**src/rtl/upe_serial_rx.sv**
```systemverilog
// Bit-serial operand receiver: start bit, 80 LSB-first payload bits, stop bit.
// Presents five operand words with a one-cycle frame_valid or frame_err strobe.
module upe_serial_rx #(
  parameter int BIT_TICKS = 102,
  parameter int WIDTH     = 16,
  parameter int NWORDS    = 5
) (
  input  logic             clk,
  input  logic             rst_n,
  input  logic             rx,
  output logic [WIDTH-1:0] var_x,
  output logic [WIDTH-1:0] var_y,
  output logic [WIDTH-1:0] covar_xy,
  output logic [WIDTH-1:0] dfdx,
  output logic [WIDTH-1:0] dfdy,
  output logic             frame_valid,
  output logic             frame_err,
  output logic             busy
);
  localparam int FRAME_BITS = WIDTH * NWORDS;
  localparam int TW         = $clog2(BIT_TICKS);
  localparam int HALF       = BIT_TICKS / 2;

  typedef enum logic [1:0] {IDLE, START, DATA, STOP} state_t;

  state_t                state;
  logic [1:0]            rx_sync;
  logic                  rx_s;
  logic [TW-1:0]         tick_cnt;
  logic [6:0]            bit_cnt;
  logic [FRAME_BITS-1:0] sr;

  assign rx_s = rx_sync[1];
  assign busy = (state != IDLE);

  // Synchronizer resets to the idle line level so reset never looks like a start bit.
  always_ff @(posedge clk or negedge rst_n) begin
    if (!rst_n) rx_sync <= 2'b11;
    else        rx_sync <= {rx_sync[0], rx};
  end

  always_ff @(posedge clk or negedge rst_n) begin
    if (!rst_n) begin
      state       <= IDLE;
      tick_cnt    <= '0;
      bit_cnt     <= '0;
      sr          <= '0;
      var_x       <= '0;
      var_y       <= '0;
      covar_xy    <= '0;
      dfdx        <= '0;
      dfdy        <= '0;
      frame_valid <= 1'b0;
      frame_err   <= 1'b0;
    end else begin
      frame_valid <= 1'b0;
      frame_err   <= 1'b0;
      case (state)
        IDLE: begin
          if (!rx_s) begin
            state    <= START;
            tick_cnt <= '0;
          end
        end
        START: begin
          if (tick_cnt == TW'(HALF)) begin
            tick_cnt <= '0;
            bit_cnt  <= '0;
            state    <= rx_s ? IDLE : DATA;
          end else begin
            tick_cnt <= tick_cnt + 1'b1;
          end
        end
        DATA: begin
          if (tick_cnt == TW'(BIT_TICKS - 1)) begin
            tick_cnt <= '0;
            sr       <= {rx_s, sr[FRAME_BITS-1:1]};
            bit_cnt  <= bit_cnt + 1'b1;
            if (bit_cnt == 7'(FRAME_BITS - 1)) state <= STOP;
          end else begin
            tick_cnt <= tick_cnt + 1'b1;
          end
        end
        STOP: begin
          if (tick_cnt == TW'(BIT_TICKS - 1)) begin
            tick_cnt <= '0;
            state    <= IDLE;
            if (rx_s) begin
              var_x       <= sr[0*WIDTH +: WIDTH];
              var_y       <= sr[1*WIDTH +: WIDTH];
              covar_xy    <= sr[2*WIDTH +: WIDTH];
              dfdx        <= sr[3*WIDTH +: WIDTH];
              dfdy        <= sr[4*WIDTH +: WIDTH];
              frame_valid <= 1'b1;
            end else begin
              frame_err   <= 1'b1;
            end
          end else begin
            tick_cnt <= tick_cnt + 1'b1;
          end
        end
        default: begin
          state    <= IDLE;
          tick_cnt <= '0;
        end
      endcase
    end
  end
endmodule

```
**config.mk**
```make
export PLATFORM = ihp-sg13g2
export DESIGN_NAME = upe_serial_rx
export DESIGN_NICKNAME = d
export VERILOG_FILES = /design/src/rtl/upe_serial_rx.sv
export SDC_FILE = /design/constraint.sdc
export NUM_CORES = 1
export LEC_CHECK = 0
export BUFFER_PORTS_ARGS = -buffer_cell sg13g2_buf_2
export CORE_UTILIZATION = 52
export CTS_CLUSTER_SIZE = 6
export DETAILED_ROUTE_END_ITERATION = 8
export GPL_TIMING_DRIVEN = 0
export PLACE_DENSITY = 0.78
export SETUP_SLACK_MARGIN = 0.05
export SLEW_MARGIN = 10
export SYNTH_ARGS = -nofsm -noshare
export SYNTH_HDL_FRONTEND = slang
export SYNTH_SLANG_ARGS = --single-unit
```
**constraint.sdc**
```tcl
create_clock -name clk -period 1.1 [get_ports clk]
set_input_delay 0.165 -clock clk [delete_from_list [all_inputs] [get_ports clk]]
set_output_delay 0.165 -clock clk [all_outputs]
set_load 0.03 [all_outputs]
```
==> flow_summary.json, run 1 <==
{
  "nets": 690,
  "syn_nets": 464,
  "dp_cells": 599,
  "end_kind": "flop",
  "die_area_mm2": 0.0378,
  "n_tap_cell": 0,
  "rsz0062_at_grt": "yes",
  "power.internal_mw": 14.0,
  "clk_pin_slew_ns": 0.03,
  "p_leak_nw": 624,
  "vias": 4371,
  "synth_area_leaders": "dfrbpq_1 67%, mux2_1 22%, buf_16 2.7%",
  "min_period_ns": 1.49,
  "cts_buffer_depth": 3,
  "die_w_um": 194,
  "start_util_pct": 53.6,
  "fin_skew_ns": 0.0130,
  "slew_violations": 0,
  "final_cells": 697,
  "grt_usage_pct": 7.91,
  "gr-total-overflow": 0,
  "postPlaceCellArea_mm2": 0.0144,
  "hp-class": "input port to asynchronous set/reset pin",
  "run_status": "finished with violations",
  "vias_per_cell": 6.27,
  "ctsHtreeMaxLevel": 5,
  "io_pins": 86,
  "startpoint_type": "flop",
  "rows": 41,
  "cts_buffers": 49,
  "post-dp-hpwl_um": 14800,
  "yosys.cell_types.count": 29,
  "drt_drc_violations_left": 0,
  "place.gp.congestion": 0.493,
  "period_share_pct": 136,
  "p_sw_share_pct": 16.3,
  "yosysTopAreaCell": "dfrbpq_1",
  "wl_um": 22100,
  "grt_pass1_wl_um": 34100,
  "synthCells": 461,
  "finish.utilization_pct": 72.4,
  "drive_gt1_share_pct": 30.4,
  "yosys_warnings": 1,
  "finalSetupViolations": 176,
  "cts.sinks": 180,
  "finalHoldViolations": 0,
  "maxSlewHeadroom_pct": 85.7,
  "ys.flop_type": "dfrbpq_1",
  "synth_top_area_share_pct": 66.8,
  "crit_fanout": 8,
  "diodes": 0,
  "cts_root_buf": "buf_8",
  "required_ns": 1.35,
  "clk_latency_ns": 0.38,
  "fin_area_mm2": 0.0178,
  "seq_power_share_pct": 54.9,
  "grt_pass1_vias": 4764,
  "synth_seq_cells": 180,
  "drtAntennaViolNets": 0,
  "ir_worst_vdd_mv": 8.43,
  "share_comb_of_total_power_pct": 6.8,
  "clock_power_share_pct": 38.4,
  "violations": "max-fanout violations, negative setup slack",
  "place_ws_ns": -1.27,
  "p_per_area_mw_per_mm2": 938,
  "whs_ns": 0.142,
  "reg2reg_depth": 11,
  "synth.yosys.seq_area_share_pct": 66.8,
  "switchingPower_mw": 2.72,
  "coreArea_mm2": 0.0246,
  "cts_tree": "built",
  "max_freq_ghz": 0.669,
  "layout_setup_ws_ns": -0.395,
  "drt_iter0_drc": 238,
  "fillCellCount": 897,
  "syn_area_mm2": 0.0132,
  "drv_fanout": 1,
  "path_class": "flop to flop",
  "drtPass1Iterations": 4,
  "worstPathArrival_ns": 1.75,
  "die_y_um": 194,
  "avgRoutedWirePerCell_um": 31.6,
  "maxCapViolations": 0,
  "grt_max_degree": 17,
  "worstMarginPinSlew_ns": 0.357,
  "syn_to_final_growth_pct": 35.1,
  "port_buffers": 85,
  "syn_area_per_cell_um2": 28.6,
  "antenna_found_initial": 0
}
[cells in the final DEF, fill, tap and decap left out, drive strengths merged, types with 5 or more instances in the layout]
cell type,synthesis,layout
a21oi,9,9
buf,28,251
dfrbpq,180,180
inv,11,23
mux2,160,160
nand2,6,6
nand3,7,7
nand4,5,5
nor2,6,6
o21ai,13,13
[cells by family after synthesis]
family | after synthesis | synth area share (%)
AND/OR/NAND/NOR | 48 | 3.68
buffers and inverters | 39 | 4.85
multiplexers | 160 | 22.0
flip-flops | 180 | 66.8
AO/OA/AOI/OAI | 30 | 2.24
XOR/XNOR | 4 | 0.440
[cell usage after synthesis, types with 4 or more instances]
master	number
a21oi_1	9
nor2_1	6
a22oi_1	4
nor3_1	4
nand3b_1	4
buf_2	10
o21ai_1	13
inv_1	11
buf_1	5
mux2_1	160
buf_16	8
nand2b_1	4
dfrbpq_1	180
nand4_1	5
nand3_1	7
nand2_1	6
[critical path, stage by stage, from the launching register on]
cell,delay (ns)
dfrbpq_1,0.19
buf_8,0.08
buf_16,0.06
nand3b_1,0.10
or3_1,0.20
buf_8,0.09
nor4_2,0.12
buf_8,0.12
buf_16,0.09
buf_16,0.08
buf_16,0.07
mux2_1,0.16
[power groups by stage]
stage	sequential, mW	clock, mW	combinational [mW]
after global placement	9.26	0	0.681
after global routing	9.18	6.78	1.21
after detailed placement	9.23	0	0.784
after floorplan	9.22	0	0.520
after CTS	9.16	6.50	1.07
final	9.18	6.42	1.13
[sequential cells by signal, indices dropped and copies added, names as in the netlist]
name,flops
rx_sync,2
dfdy,16
tick_cnt,7
var_x,16
dfdx,16
bit_cnt,7
var_y,16
state,2
covar_xy,16
sr,80
frame_valid,1
frame_err,1
[area by class of cell]
cell class	count	area (um2)	area share (%)
clock buffer	49	1500	8.43
clock inverter	12	65.3	0.366
sequential	180	8820	49.5
buffer	25	815	4.57
inverter	11	61.7	0.346
multi-input combinational	242	3790	21.3
timing repair buffer	178	2780	15.6
[layer usage]
metal | global-route usage [%] | wire [um] | vias up
Metal1 | - | - | 2261
Metal5 | 0 | 0 | -
Metal2 | 20.4 | 12400 | 2050
Metal3 | 12.1 | 9370 | 60
Metal4 | 0 | 285 | 0
[per-stage QoR]
stage	setup TNS [ns]	total power, mW
after global routing	-59.88	17.2
after global placement	-260.69	9.94
after detailed placement	-147.52	10.0
after floorplan	-12.54	9.74
final	-51.50	16.7
after CTS	-52.30	16.7
[worst paths after layout]
check	startpoint	endpoint	slack (ns)
setup / recovery	tick_cnt[0]	covar_xy[13]	-0.39
hold / removal	rst_n	dfdx[4]	0.14
setup reg to reg	tick_cnt[0]	covar_xy[13]	-0.39
hold reg to reg	rx_sync[0]	rx_sync[1]	0.19
max in group asynchronous	rst_n	covar_xy[4]	0.13
min in group clk	rx_sync[0]	rx_sync[1]	0.19
[repair_timing]
item                                    in CTS  in global routing
gates resized for setup                    137                 12
hold buffers                                 1                  0
hold endpoints to repair                     1                  0
endpoints found under the setup margin     177                183
pin swaps                                    9                  9
setup buffers                               33                  6
Note: power is estimated with default switching activity, not from simulation.
==> run 2: changes to the inputs <==
Settings changed: BUFFER_PORTS_ARGS -buffer_cell sg13g2_buf_2 to not set, CORE_UTILIZATION 52 to 55, DONT_BUFFER_PORTS set to 1.
==> flow_summary.json, run 2 (synthesis results as in run 1) <==
{
  "wl_metal3_um": 9100,
  "grt_max_degree": 109,
  "cts_buffers": 49,
  "port_buffers": 0,
  "crit_fanout": 8,
  "fin_skew_ns": 0.00778,
  "layout_setup_ws_ns": -0.359,
  "antenna_found_initial": 0,
  "drive_gt1_share_pct": 20.8,
  "p_per_area_mw_per_mm2": 995,
  "clk_pin_slew_ns": 0.03,
  "worstMarginPinSlew_ns": 0.401,
  "maxSlewHeadroom_pct": 84.0,
  "dp_cells": 483,
  "postPlaceCellArea_mm2": 0.0134,
  "min_period_ns": 1.46,
  "slew_violations": 0,
  "rows": 40,
  "vias": 3900,
  "die_y_um": 190,
  "die_w_um": 190,
  "startpoint_type": "flop",
  "finalHoldViolations": 101,
  "start_util_pct": 56.5,
  "wl_metal2_um": 10900,
  "cp_slowest_cell": "dfrbpq_1",
  "largest_reg_flops": 80,
  "place_ws_ns": -1.26,
  "ctsHtreeMaxLevel": 5,
  "drv_fanout": 1,
  "period_share_pct": 133,
  "end_kind": "flop",
  "highest_layer": "Metal5",
  "slowest_delay_ns": 0.19,
  "fin_setup_tns_ns": -41.91,
  "run_status": "finished with violations",
  "drtAntennaViolNets": 0,
  "diodes": 0,
  "wl_um": 20400,
  "regMostFlops": "sr",
  "final_cells": 587,
  "grt_pass1_vias": 4231,
  "coreArea_mm2": 0.0234,
  "drt_iter0_drc": 278,
  "nets": 580,
  "total_power_mw": 16.5,
  "grt_usage_pct": 7.72,
  "maxCapViolations": 0,
  "n_tap_cell": 0,
  "final_common_cell": "dfrbpq_1",
  "drtPass1Iterations": 4,
  "vias_per_cell": 6.64,
  "path_class": "flop to flop",
  "grt_pass1_wl_um": 31300,
  "whs_ns": -0.0767,
  "max_freq_ghz": 0.685,
  "avgRoutedWirePerCell_um": 34.8,
  "place.gp.congestion": 0.489,
  "final_cell_mix": "178 x dfrbpq_1, 160 x mux2_1, 51 x buf_16, 49 x buf_8, 25 x buf_1",
  "clk_latency_ns": 0.37,
  "die_area_mm2": 0.0361,
  "cpMostUsedCell": "buf_16",
  "cts_tree": "built",
  "cts.sinks": 180,
  "rsz0062_at_grt": "yes",
  "post-dp-hpwl_um": 12600,
  "worstPathArrival_ns": 1.71,
  "gr-total-overflow": 0,
  "required_ns": 1.35,
  "finalSetupViolations": 173,
  "drt_drc_violations_left": 0,
  "io_pins": 86,
  "finish.utilization_pct": 71.0,
  "dr_wl_metal4_um": 457,
  "cts_buffer_depth": 3,
  "p_leak_nw": 606,
  "reg2reg_depth": 11,
  "path_cells": "buf_8, buf_16, nand3b_1, or3_1, buf_8, nor4_2, buf_8, buf_16, buf_16, buf_16, mux2_1",
  "hp-class": "input port to asynchronous set/reset pin",
  "cts_root_buf": "buf_8",
  "syn_to_final_growth_pct": 25.6,
  "ir_worst_vdd_mv": 11.2,
  "violations": "negative hold slack, max-fanout violations, negative setup slack",
  "fin_area_mm2": 0.0166
}
==> run 2: cell count changes in the layout (fill, tap and decap cells not counted), moves of 2 or more <==
cell	previous run	this run
a21oi_1	7	9
a21oi_2	2	0
buf_1	50	25
buf_16	60	51
buf_2	89	8
dlygate4sd3_1	1	5
==> run 2: area by class of cell <==
class                      instances  area (um2)
fill                             859        6780
buffer                            26         807
timing repair buffer              67        1550
clock buffer                      49        1500
inverter                          11        65.3
multi-input combinational        242        3770
sequential                       180        8820
clock inverter                    12        65.3
==> run 2: worst max-delay path, delay by kind of cell (launching register included) <==
kind	cells	cell delay, ns
multiplexers	1	0.16
AND/OR/NAND/NOR	3	0.40
flip-flops	1	0.19
buffers and inverters	7	0.59
==> run 2: repair_timing <==
item                       in CTS  in global routing
setup endpoints to repair     177                195
hold endpoints to repair       22                  0
gates resized for setup       117                 19
gates cloned                    0                  0
hold buffers                    5                  0
pin swaps                       5                  7
setup buffers                  23                  9
==> run 2: report_power, final <==
part | total (mW) | internal [mW] | switching (mW)
clock network | 6.37 | 4.35 | 2.02
registers | 9.18 | 9.10 | 0.0857
logic | 0.945 | 0.468 | 0.477
==> run 2: routing by layer <==
metal / GRT usage [%] / vias up
Metal1: - / 2041
Metal2: 19.5 / 1801
Metal3: 12.1 / 56
Metal4: 0.148 / 2
Metal5: 0 / -
==> run 2: path summary, 6_finish.rpt <==
check / endpoint / from / slack, ns
max: covar_xy[6] / tick_cnt[0] / -0.36
min: dfdy[14] / rst_n / -0.08
max reg2reg: covar_xy[6] / tick_cnt[0] / -0.36
min reg2reg: rx_sync[1] / rx_sync[0] / 0.20
max in group asynchronous: dfdy[5] / rst_n / 0.12
min in group clk: rx_sync[1] / rx_sync[0] / 0.20
==> run 3: changes to the inputs <==
Settings changed: CELL_PAD_IN_SITES_DETAIL_PLACEMENT set to 1, CELL_PAD_IN_SITES_GLOBAL_PLACEMENT set to 1, CORE_UTILIZATION 55 to 48, PLACE_DENSITY 0.78 to not set, PLACE_DENSITY_LB_ADDON set to 0.1.
==> flow_summary.json, run 3 (synthesis results as in run 1) <==
{
  "grt_pass1_vias": 4422,
  "wl_um": 20500,
  "io_pins": 86,
  "drv_fanout": 1,
  "final_cell_mix": "177 x dfrbpq_1, 160 x mux2_1, 50 x buf_8, 35 x buf_16, 23 x buf_1",
  "cts_root_buf": "buf_8",
  "p_sw_share_pct": 15.7,
  "p_per_area_mw_per_mm2": 1040,
  "diodes": 0,
  "die_y_um": 201,
  "path_cells": "buf_8, nand3b_1, or3_1, buf_8, nor4_2, buf_8, buf_16, buf_16, buf_2, mux2_1",
  "cts_tree": "built",
  "port_buffers": 0,
  "maxCapViolations": 0,
  "place.gp.congestion": 0.493,
  "post-dp-hpwl_um": 13000,
  "clk_latency_ns": 0.37,
  "switchingPower_mw": 2.60,
  "worstPathArrival_ns": 1.67,
  "gr-total-overflow": 0,
  "finish.utilization_pct": 59.6,
  "max_freq_ghz": 0.703,
  "antenna_found_initial": 0,
  "avgRoutedWirePerCell_um": 35.5,
  "startpoint_type": "flop",
  "cp_num_buf_inv": 6,
  "required_ns": 1.35,
  "clk_pin_slew_ns": 0.03,
  "die_w_um": 201,
  "maxSlewHeadroom_pct": 84.9,
  "cpMostUsedCell": "buf_8",
  "drt_iter0_drc": 162,
  "cts_buffer_depth": 3,
  "min_period_ns": 1.42,
  "end_kind": "flop",
  "slowest_delay_ns": 0.19,
  "worstMarginPinSlew_ns": 0.379,
  "power.internal_mw": 14.0,
  "violations": "negative hold slack, max-fanout violations, negative setup slack",
  "drt_drc_violations_left": 0,
  "fin_area_mm2": 0.0160,
  "clock_power_share_pct": 38.7,
  "ctsHtreeMaxLevel": 5,
  "finalHoldViolations": 46,
  "n_tap_cell": 0,
  "nets": 570,
  "start_util_pct": 49.2,
  "worst_path_dominant_cell_family": "buffers and inverters",
  "drtAntennaViolNets": 0,
  "crit_fanout": 8,
  "multi_input_area_mm2": 0.00378,
  "die_area_mm2": 0.0403,
  "cp_slowest_cell": "dfrbpq_2",
  "fillCellCount": 1385,
  "vias_per_cell": 6.68,
  "rsz0062_at_grt": "yes",
  "largest_reg_flops": 80,
  "rows": 43,
  "path_class": "flop to flop",
  "postPlaceCellArea_mm2": 0.0134,
  "hp-class": "input port to asynchronous set/reset pin",
  "vias": 3856,
  "syn_to_final_growth_pct": 21.2,
  "ir_worst_vdd_mv": 5.98,
  "share_comb_of_total_power_pct": 5.8,
  "whs_ns": -0.0672,
  "slew_violations": 0,
  "final_common_cell": "dfrbpq_1",
  "fin_skew_ns": 0.00832,
  "p_leak_nw": 787,
  "seqCellArea_mm2": 0.00882,
  "period_share_pct": 129,
  "grt_pass1_wl_um": 32000,
  "run_status": "finished with violations",
  "grt_max_degree": 158,
  "seq_power_share_pct": 55.5,
  "coreArea_mm2": 0.0268,
  "layout_setup_ws_ns": -0.322,
  "cts.sinks": 180,
  "finalSetupViolations": 168,
  "grt_usage_pct": 6.94,
  "regMostFlops": "sr",
  "drive_gt1_share_pct": 20.3,
  "drtPass1Iterations": 4,
  "cts_buffers": 49
}
-- run 3: through the flow --
stage	worst slack, ns	hold slack, ns	instances	power [mW]	TNS, ns
final	-0.322	-0.0672	577	16.6	-37.51
after global routing	-0.443	0.00933	577	17.0	-54.63
after CTS	-0.379	0.0370	567	16.6	-41.59
after detailed placement	-1.35	0.188	483	9.89	-150.07
after global placement	-0.279	0.184	461	9.84	-26.58
after floorplan	-0.158	0.184	461	9.74	-12.54
-- run 3: what timing repair did --
item | in CTS | in global routing
hold buffers | 2 | 0
setup buffers | 23 | 8
endpoints found under the setup margin | 178 | 178
endpoints found under the hold margin | 25 | 0
pin swaps | 7 | 12
gates resized for setup | 88 | 16
-- run 3: path summary, 6_finish.rpt --
path | start | endpoint | slack (ns) | cells after the start
worst max-delay path | tick_cnt[0] | var_x[5] | -0.32 | 10
worst min register to register | rx_sync[0] | rx_sync[1] | 0.20 | 0
worst min-delay path | rst_n | dfdy[0] | -0.07 | 0
worst max register to register | tick_cnt[0] | var_x[5] | -0.32 | 10
min in group clk | rx_sync[0] | rx_sync[1] | 0.20 | 0
max in group asynchronous | rst_n | sr[70] | 0.34 | 3
-- run 3: area by class of cell --
cell class / instances / area share (%)
inverter: 11 / 0.408
multi-input combinational: 242 / 23.6
sequential: 180 / 55.2
clock buffer: 49 / 9.40
buffer: 25 / 4.03
timing repair buffer: 58 / 6.98
clock inverter: 12 / 0.408
-- run 3: routing by layer --
metal   part of all wire (%)  global-route usage, %  wire length [um]  vias to the layer above
Metal2                    55                   17.0             11200                     1815
Metal5                     0                      0                 0                        -
Metal4                  0.24                      0                50                        0
Metal1                     -                      -                 -                     2023
Metal3                    45                   11.3              9210                       18
-- run 3: power groups by stage --
stage                     sequential [mW]  combinational, mW  clock, mW
after floorplan                      9.22              0.520          0
after global placement               9.23              0.615          0
after CTS                            9.19              0.891       6.51
final                                9.19              0.967       6.40
after global routing                 9.20               1.06       6.75
after detailed placement             9.23              0.654          0
